File: src/rtl/m65c02_bus_pkg.sv
// Shared types for the M65C02 bus controller: bus op encodings, region and FSM state enums.
package m65c02_bus_pkg;

    typedef enum logic [1:0] {
        OP_NONE = 2'b00,
        OP_WR   = 2'b01,
        OP_RD   = 2'b10,
        OP_IF   = 2'b11
    } io_op_e;

    typedef enum logic [1:0] {
        RGN_RAM,
        RGN_ROM,
        RGN_IO
    } region_e;

    typedef enum logic [1:0] {
        StIdle,
        StCoreWs,
        StDmaWs
    } state_e;

    // Counter width able to hold the largest wait-state value (at least one bit).
    function automatic int unsigned ws_width(int unsigned a, int unsigned b, int unsigned c);
        int unsigned m;
        m = (a > b) ? a : b;
        m = (m > c) ? m : c;
        return (m == 0) ? 1 : $clog2(m + 1);
    endfunction

endpackage

File: src/rtl/m65c02_bus_dec.sv
// Address decoder: maps a bus address to a one-hot region enable and its wait-state count.
module m65c02_bus_dec
    import m65c02_bus_pkg::*;
#(
    parameter int unsigned pWS_RAM  = 0,
    parameter int unsigned pWS_ROM  = 2,
    parameter int unsigned pWS_IO   = 3,
    parameter logic [7:0]  pIO_Page = 8'hFE,
    parameter int unsigned CntW     = 2
) (
    input  logic [15:0]     addr,
    output logic [2:0]      ce,
    output logic [CntW-1:0] ws
);

    region_e region;

    always_comb begin
        if (addr[15:8] == pIO_Page) begin
            region = RGN_IO;
        end else if (addr[15]) begin
            region = RGN_ROM;
        end else begin
            region = RGN_RAM;
        end
    end

    // ce bit order: [2]=RAM, [1]=ROM, [0]=IO
    always_comb begin
        ce = 3'b000;
        ws = '0;
        case (region)
            RGN_RAM: begin ce = 3'b100; ws = CntW'(pWS_RAM); end
            RGN_ROM: begin ce = 3'b010; ws = CntW'(pWS_ROM); end
            RGN_IO:  begin ce = 3'b001; ws = CntW'(pWS_IO);  end
            default: begin ce = 3'b000; ws = '0;             end
        endcase
    end

endmodule

File: src/rtl/m65c02_bus_arb.sv
// Bus controller between the M65C02 core and board memory: region decode, wait-state
// insertion and core-priority sharing with one DMA requester under a starvation limit.
module m65c02_bus_arb
    import m65c02_bus_pkg::*;
#(
    parameter int unsigned pWS_RAM  = 0,
    parameter int unsigned pWS_ROM  = 2,
    parameter int unsigned pWS_IO   = 3,
    parameter logic [7:0]  pIO_Page = 8'hFE,
    parameter int unsigned pMaxCore = 4
) (
    input  logic        Clk,
    input  logic        nRst,
    input  logic [1:0]  IO_Op,
    input  logic [15:0] AO,
    input  logic [7:0]  DO,
    output logic [7:0]  DI,
    output logic        Wait,
    input  logic        DMA_Req,
    input  logic        DMA_Wr,
    input  logic [15:0] DMA_AO,
    input  logic [7:0]  DMA_DO,
    output logic        DMA_Ack,
    output logic [7:0]  DMA_DI,
    output logic [15:0] MemAO,
    output logic [1:0]  MemOp,
    output logic [7:0]  MemDO,
    input  logic [7:0]  MemDI,
    output logic        CE_RAM,
    output logic        CE_ROM,
    output logic        CE_IO,
    output logic        Owner
);

    localparam int unsigned CntW    = ws_width(pWS_RAM, pWS_ROM, pWS_IO);
    localparam int unsigned StarveW = $clog2(pMaxCore + 1);

    state_e              state_q, state_d;
    logic [CntW-1:0]     cnt_q, cnt_d;
    logic [StarveW-1:0]  starve_q, starve_d, starve_inc;
    logic                owner_q, owner_d;
    logic                ack_q, ack_d;
    logic [7:0]          dma_di_q, dma_di_d;
    logic [2:0]          core_ce_q, core_ce_d;

    logic [2:0]          core_ce, dma_ce, ce;
    logic [CntW-1:0]     core_ws, dma_ws;
    logic                core_op, dma_req, starve_max, grant_core;

    m65c02_bus_dec #(
        .pWS_RAM (pWS_RAM),
        .pWS_ROM (pWS_ROM),
        .pWS_IO  (pWS_IO),
        .pIO_Page(pIO_Page),
        .CntW    (CntW)
    ) u_core_dec (
        .addr(AO),
        .ce  (core_ce),
        .ws  (core_ws)
    );

    m65c02_bus_dec #(
        .pWS_RAM (pWS_RAM),
        .pWS_ROM (pWS_ROM),
        .pWS_IO  (pWS_IO),
        .pIO_Page(pIO_Page),
        .CntW    (CntW)
    ) u_dma_dec (
        .addr(DMA_AO),
        .ce  (dma_ce),
        .ws  (dma_ws)
    );

    // The acknowledged request is still high in the Ack cycle; ignore it so it is not re-granted.
    assign core_op    = (IO_Op != OP_NONE);
    assign dma_req    = DMA_Req && !ack_q;
    assign starve_max = (starve_q == StarveW'(pMaxCore));
    assign starve_inc = starve_max ? starve_q : starve_q + StarveW'(1);
    assign grant_core = (state_q == StIdle) && core_op && !(dma_req && starve_max);

    always_ff @(posedge Clk or negedge nRst) begin
        if (!nRst) begin
            state_q   <= StIdle;
            cnt_q     <= '0;
            starve_q  <= '0;
            owner_q   <= 1'b0;
            ack_q     <= 1'b0;
            dma_di_q  <= 8'h00;
            core_ce_q <= 3'b000;
        end else begin
            state_q   <= state_d;
            cnt_q     <= cnt_d;
            starve_q  <= starve_d;
            owner_q   <= owner_d;
            ack_q     <= ack_d;
            dma_di_q  <= dma_di_d;
            core_ce_q <= core_ce_d;
        end
    end

    // Counter is loaded with WS-1 for the core since the grant clock already counts as one.
    always_comb begin
        state_d   = state_q;
        cnt_d     = cnt_q;
        starve_d  = starve_q;
        owner_d   = owner_q;
        ack_d     = 1'b0;
        dma_di_d  = dma_di_q;
        core_ce_d = core_ce_q;
        case (state_q)
            StIdle: begin
                if (!dma_req) starve_d = '0;
                if (grant_core) begin
                    if (core_ws == '0) begin
                        if (dma_req) starve_d = starve_inc;
                    end else begin
                        state_d   = StCoreWs;
                        cnt_d     = core_ws - CntW'(1);
                        core_ce_d = core_ce;
                    end
                end else if (dma_req) begin
                    state_d = StDmaWs;
                    cnt_d   = dma_ws;
                    owner_d = 1'b1;
                end
            end
            StCoreWs: begin
                if (cnt_q == '0) begin
                    state_d = StIdle;
                    if (DMA_Req) starve_d = starve_inc;
                end else begin
                    cnt_d = cnt_q - CntW'(1);
                end
            end
            StDmaWs: begin
                if (cnt_q == '0) begin
                    ack_d    = 1'b1;
                    if (!DMA_Wr) dma_di_d = MemDI;
                    starve_d = '0;
                    owner_d  = 1'b0;
                    state_d  = StIdle;
                end else begin
                    cnt_d = cnt_q - CntW'(1);
                end
            end
            default: state_d = StIdle;
        endcase
    end

    always_comb begin
        MemAO = AO;
        MemDO = DO;
        MemOp = OP_NONE;
        ce    = 3'b000;
        Wait  = 1'b0;
        if (owner_q) begin
            MemAO = DMA_AO;
            MemDO = DMA_DO;
            MemOp = DMA_Wr ? OP_WR : OP_RD;
            ce    = dma_ce;
        end else if (state_q == StCoreWs) begin
            MemOp = IO_Op;
            ce    = core_ce_q;
        end else if (grant_core) begin
            MemOp = IO_Op;
            ce    = core_ce;
        end
        case (state_q)
            StIdle:   Wait = core_op && (!grant_core || (core_ws != '0));
            StCoreWs: Wait = (cnt_q != '0);
            StDmaWs:  Wait = core_op;
            default:  Wait = 1'b0;
        endcase
        if (!nRst) begin
            MemOp = OP_NONE;
            ce    = 3'b000;
            Wait  = 1'b0;
        end
    end

    assign {CE_RAM, CE_ROM, CE_IO} = ce;
    assign DI      = MemDI;
    assign DMA_Ack = ack_q;
    assign DMA_DI  = dma_di_q;
    assign Owner   = owner_q;

endmodule
File: config.mk
export PLATFORM = asap7
export DESIGN_NAME = m65c02_bus_arb
export DESIGN_NICKNAME = d
export VERILOG_FILES = /design/src/rtl/m65c02_bus_pkg.sv /design/src/rtl/m65c02_bus_dec.sv /design/src/rtl/m65c02_bus_arb.sv
export SDC_FILE = /design/constraint.sdc
export NUM_CORES = 1
export LEC_CHECK = 0
export BUFFER_PORTS_ARGS = -buffer_cell BUFx2_ASAP7_75t_R
export CORE_MARGIN = 1
export CORE_UTILIZATION = 40
export CORNER = BC
export CTS_CLUSTER_DIAMETER = 25
export DETAILED_ROUTE_END_ITERATION = 10
export PLACE_DENSITY = 0.73
export SKIP_CTS_REPAIR_TIMING = 1
export SYNTH_ARGS = -nofsm -noshare
export SYNTH_HDL_FRONTEND = slang
export SYNTH_SLANG_ARGS = --single-unit
File: constraint.sdc
# times in ps, capacitances in fF
create_clock -name Clk -period 380 [get_ports Clk]
set_input_delay 76 -clock Clk [delete_from_list [all_inputs] [get_ports Clk]]
set_output_delay 76 -clock Clk [all_outputs]
set_load 0.5 [all_outputs]
==> results.json, run 1 <==
{
  "yosysSeqAreaShare_pct": 30.2,
  "rsz0062_at_grt": "false",
  "dpl.cell_count": 385,
  "crit_required_ps": 304,
  "cts.path.max_buffers": 2,
  "worst-setup-path-type": "reg -> out",
  "status": "finished, final reports clean",
  "grt_max_degree": 31,
  "tightest_slew_ps": 96.3,
  "start_kind": "flip-flop",
  "die_h_um": 9.92,
  "cts_sinks": 20,
  "synth_area_um2": 25.1,
  "fmax_ghz": 3.00,
  "firstDrtPassIters": 4,
  "io_pins": 110,
  "final_cells": 389,
  "power.density_nw_per_um2": 18600,
  "coreArea_um2": 61.7,
  "avgRoutedWirePerCell_um": 1.63,
  "drv_cap": 0,
  "cts_tree": "built",
  "place_hpwl_um": 530,
  "diodes": 0,
  "grt_pass1_wl_mm": 1.01,
  "max-slew-margin-rel_pct": 69.9,
  "hp-class": "reg -> reg",
  "p_switching_w": 0.000254,
  "routed-via-count": 2404,
  "first_iter_violations": 37,
  "avgSynthCellArea_um2": 0.117,
  "via_per_inst": 6.18,
  "die_area_um2": 98.5,
  "postRouteWirelength_um": 634,
  "areaGrowthSynthToFinish_pct": 37.9,
  "drv_slew": 0,
  "clk_pin_slew_ps": 27,
  "async_flop_share_pct": 100,
  "end_kind": "output pin",
  "p_leak_nw": 18.8,
  "synth_cell_types": 31,
  "synth_flop_cell": "DFFASRHQNx1",
  "min_period_ps": 333,
  "clock-root-buffer": "BUFx2",
  "peakVddDrop_mv": 3.16,
  "grt_overflow": 0,
  "synth-seq-cells": 20,
  "clkPwrFrac_pct": 7.5,
  "period_share_pct": 87.7,
  "timing.hold.ws_ps": 40.9,
  "p_int_w": 0.000389,
  "drtAntennaViolNets": 0,
  "insertion_delay_ps": 34,
  "yosys_warnings": 1,
  "setup_violations": 0,
  "hold_viol": 0,
  "die_w_um": 9.92,
  "place_congestion": 0.616,
  "power_frac_comb_pct": 69.3,
  "track_usage_pct": 7.79,
  "p_sw_share_pct": 39.4,
  "fin_nets": 394,
  "path_max_fanout": 12,
  "tns_ps": 0,
  "cts_made_buffers": 3,
  "h-tree-depth": 1,
  "placementRows": 29,
  "skew_ps": 2.28,
  "start_util_pct": 40.7,
  "crit_arrival_ps": 257,
  "drc_errors": 0,
  "seqPwrFrac_pct": 23.2,
  "drive_gt1_share_pct": 54.1,
  "grt_pass1_vias": 2276,
  "numPortBuffers": 109,
  "netlist_instances": 215
}
## layout by cell type, fill, tap and decap left out, types with 3 or more instances in the layout
cell type | netlist | final
NAND2x1 | 12 | 12
BUFx3 | 0 | 3
TIEHIx1 | 1 | 20
BUFx2 | 16 | 112
AND3x1 | 4 | 4
AO32x1 | 3 | 3
OA211x2 | 8 | 8
NOR2x1 | 13 | 13
AO21x1 | 35 | 35
INVx1 | 25 | 25
AND2x2 | 33 | 33
AND4x1 | 3 | 3
OR2x2 | 3 | 3
OA21x2 | 9 | 9
DFFASRHQNx1 | 20 | 20
OR3x1 | 3 | 3
OAI21x1 | 3 | 3
## critical path, cell delays in order (launching register included)
cell         delay (ps)
DFFASRHQNx1          69
OA211x2              42
OA31x2               35
AO32x1               28
AO22x1               18
AND2x2               14
BUFx2                13
## metrics by stage
stage | util, % | power, W | setup WS [ps] | area [µm²]
global placement | 55.5 | 0.000596 | 80.3 | 34.2
detailed placement | 55.5 | 0.000599 | 80.2 | 34.2
CTS | 56.1 | 0.000646 | 46.7 | 34.6
floorplan | - | 0.000491 | 115 | 26.0
global route | 56.1 | 0.000669 | 38.6 | 34.6
finish | 56.1 | 0.000643 | 46.7 | 34.6
## sequential cells by signal (all words and copies together) (netlist names)
| register | count |
|---|---|
| core_ce_q | 3 |
| DMA_Ack | 1 |
| DMA_DI | 8 |
| starve_q | 3 |
| Owner | 1 |
| state_q | 2 |
| cnt_q | 2 |
## per-layer routing
metal | vias to the layer above | global-route usage [%] | routed length (µm)
M6 | 0 | 0 | 0
M1 | 935 | - | -
M3 | 194 | 14.3 | 270
M7 | - | 0 | 0
M5 | 0 | 3.36 | 38
M2 | 1226 | 14.6 | 207
M4 | 49 | 6.37 | 118
## kinds of logic (layout without fill, tap and decap cells)
kind of cell | Yosys count | count (layout) | share of synthesized area (%)
other cells | 1 | 20 | 0.174
compound gates | 72 | 72 | 30.4
flops | 20 | 20 | 30.2
simple gates | 78 | 78 | 28.5
buf+inv | 44 | 141 | 10.7
## power by group through the flow
stage | clock (W) | combinational, W | sequential, W
4_1_cts | 0.0000484 | 0.000449 | 0.000149
5_1_grt | 0.0000509 | 0.000467 | 0.000151
3_3_place_gp | 0 | 0.000445 | 0.000151
3_5_place_dp | 0 | 0.000447 | 0.000152
2_1_floorplan | 0 | 0.000347 | 0.000145
6_report | 0.0000482 | 0.000446 | 0.000149
## cells in the mapped netlist, drive strengths merged (3+ instances only)
master	number	share of area [%]
AND2	35	13
AND4	3	1.2
AO21	37	13
DFFASRHQN	20	30
OR3	3	1.0
OA211	8	3.7
OR2	3	1.0
AO32	4	1.9
BUF	19	6.4
AND3	4	1.4
NOR2	13	4.5
NAND2	13	4.8
OA21	9	3.7
INV	25	4.4
OAI21	3	1.4
## layout make-up
cell class                      count  area [µm²]
Clock buffer                        4       0.394
Fill cell                         367        27.1
Inverter                           25        1.09
Multi-Input combinational cell    150        14.8
Sequential cell                    20        7.58
Tap cell                           58        1.69
Tie cell                           20       0.875
Timing Repair Buffer              112        8.21
## path summary, 6_finish.rpt
kind                              start      endpoint  slack (ps)  depth (start not counted)
setup / recovery             state_q[0]        CE_ROM          47                          6
hold / removal             core_ce_q[0]  core_ce_q[0]          41                          1
setup reg to reg             state_q[0]      cnt_q[1]         158                          5
hold reg to reg            core_ce_q[0]  core_ce_q[0]          41                          1
max in group asynchronous          nRst   starve_q[1]         310                          1
min in group asynchronous          nRst     DMA_DI[4]          45                          1
Power figures use the tool's default switching activity.
==> inputs of run 2 (changes only) <==
--- a/config.mk
+++ b/config.mk
@@ -6,13 +6,17 @@
 export NUM_CORES = 1
 export LEC_CHECK = 0
 export BUFFER_PORTS_ARGS = -buffer_cell BUFx2_ASAP7_75t_R
+export CELL_PAD_IN_SITES_DETAIL_PLACEMENT = 1
+export CELL_PAD_IN_SITES_GLOBAL_PLACEMENT = 1
 export CORE_MARGIN = 1
-export CORE_UTILIZATION = 40
+export CORE_UTILIZATION = 36
 export CORNER = BC
 export CTS_CLUSTER_DIAMETER = 25
 export DETAILED_ROUTE_END_ITERATION = 10
-export PLACE_DENSITY = 0.73
+export PLACE_DENSITY_LB_ADDON = 0.1
 export SKIP_CTS_REPAIR_TIMING = 1
+export SKIP_LAST_GASP = 1
 export SYNTH_ARGS = -nofsm -noshare
 export SYNTH_HDL_FRONTEND = slang
 export SYNTH_SLANG_ARGS = --single-unit
+export TNS_END_PERCENT = 20
==> run 2 against run 1 <==
  * Power down 0.36%
  * Sequential power down 3%
  * Worst setup slack better by 14 ps
==> results.json, run 2 (synthesized netlist as in run 1, its figures left out) <==
{
  "status": "finished, final reports clean",
  "cts.path.max_buffers": 2,
  "fin_nets": 395,
  "timing.hold.ws_ps": 38.7,
  "worstReg2RegEnd": "cnt_q[1]",
  "p_sw_share_pct": 40.4,
  "p_int_w": 0.000382,
  "power_frac_comb_pct": 71.3,
  "place_congestion": 0.595,
  "grt_max_degree": 31,
  "setup_violations": 0,
  "clkPwrFrac_pct": 6.2,
  "first_iter_violations": 56,
  "p_leak_nw": 18.8,
  "grt_overflow": 0,
  "worstHoldEndpoint": "core_ce_q[0]",
  "cts_sinks": 20,
  "hold_viol": 0,
  "max_stage_delay_ps": 43,
  "worstHoldPathCells": 1,
  "insertion_delay_ps": 36,
  "coreArea_um2": 67.4,
  "rrSetupSlack_ps": 174,
  "r2r_start": "state_q[0]",
  "grt_pass1_wl_mm": 1.13,
  "routed-via-count": 2344,
  "drv_slew": 0,
  "postRouteWirelength_um": 692,
  "die_w_um": 10.4,
  "skew_ps": 3.38,
  "avgRoutedWirePerCell_um": 1.77,
  "areaGrowthSynthToFinish_pct": 38.1,
  "clk_pin_slew_ps": 29,
  "h-tree-depth": 1,
  "period_share_pct": 84.2,
  "firstDrtPassIters": 4,
  "dpl_cell_area_um2": 34.4,
  "seqPwrFrac_pct": 22.4,
  "fill_cells": 554,
  "die_h_um": 10.4,
  "rr_worst_depth": 6,
  "mostFrequentLayoutCells": "112 x BUFx2, 35 x AO21x1, 33 x AND2x2",
  "multi_input_area_um2": 14.8,
  "power.density_nw_per_um2": 18500,
  "die_area_um2": 107,
  "track_usage_pct": 8.06,
  "crit_required_ps": 304,
  "place_hpwl_um": 576,
  "tns_ps": 0,
  "peakVddDrop_mv": 3.08,
  "slowest_stage": "DFFASRHQNx1",
  "ff_latch_area_um2": 7.58,
  "io_pins": 110,
  "drtAntennaViolNets": 0,
  "p_switching_w": 0.000259,
  "worst-setup-path-type": "reg -> out",
  "end_kind": "output pin",
  "tightest_slew_ps": 94.5,
  "fmax_ghz": 3.13,
  "rsz0062_at_grt": "false",
  "drc_errors": 0,
  "crit_arrival_ps": 244,
  "grt_pass1_vias": 2448,
  "start_kind": "flip-flop",
  "start_util_pct": 37.3,
  "min_period_ps": 320,
  "clock-root-buffer": "BUFx2",
  "path_max_fanout": 12,
  "drive_gt1_share_pct": 54.2,
  "largest_reg_flops": 8,
  "cts_tree": "built",
  "placementRows": 30,
  "hp-start": "core_ce_q[0]",
  "diodes": 0,
  "max-slew-margin-rel_pct": 70.5,
  "via_per_inst": 5.98,
  "cts_made_buffers": 3,
  "final_area_um2": 34.7,
  "final_common_cell": "BUFx2",
  "path_cells": "BUFx3 > OA211x2 > OA31x2 > AO32x1 > AO22x1 > AND2x2 > BUFx2",
  "drv_cap": 0,
  "numPortBuffers": 109,
  "hp-class": "reg -> reg"
}
-- run 2: power groups by stage --
| stage | Combinational (W) | Sequential, W | Clock, W |
|---|---|---|---|
| floorplan | 0.000347 | 0.000145 | 0 |
| global placement | 0.000459 | 0.000146 | 0 |
| detailed placement | 0.000460 | 0.000147 | 0 |
| CTS | 0.000462 | 0.000144 | 0.0000406 |
| global route | 0.000482 | 0.000146 | 0.0000421 |
| finish | 0.000457 | 0.000144 | 0.0000400 |
-- run 2: critical path, delay by kind of cell, from the launching register on --
kind	cells	cell delay, ps
compound gates	4	112
buf+inv	2	35
flops	1	43
simple gates	1	14
-- run 2: metrics by stage --
stage | utilization (%) | setup slack, ps | power, W | instances
final | 51.5 | 60.2 | 0.000641 | 392
after global routing | 51.5 | 54.2 | 0.000670 | 392
after CTS | 51.5 | 61.1 | 0.000647 | 392
after detailed placement | 51.1 | 80.8 | 0.000607 | 388
after global placement | 51.1 | 80.9 | 0.000605 | 388
after floorplan | - | 115 | 0.000491 | 234
-- run 2: per-layer routing --
metal / GRT usage, % / up-vias / wire length (µm)
M1: - / 937 / -
M2: 16.0 / 1183 / 242
M3: 14.5 / 168 / 298
M4: 5.06 / 56 / 98
M5: 4.45 / 0 / 53
M6: 0 / 0 / 0
M7: 0 / - / 0
-- run 2: cell type report --
cell class | instances | share of cell area, %
timing repair buffer | 113 | 23.9
tap | 60 | 5.04
sequential | 20 | 21.9
inverter | 25 | 3.15
multi-input combinational | 150 | 42.7
tie | 20 | 2.52
clock buffer | 3 | 0.631
clock inverter | 1 | 0.210
-- run 2: worst max-delay path by stage --
stage,start,to,slack [ps],depth (start not counted)
floorplan,IO_Op[0],CE_ROM,115,6
CTS,state_q[0],CE_ROM,61,7
global route,state_q[0],CE_ROM,54,7
global placement,IO_Op[1],CE_ROM,81,7
detailed placement,IO_Op[1],CE_ROM,81,7
finish,state_q[0],CE_ROM,60,7
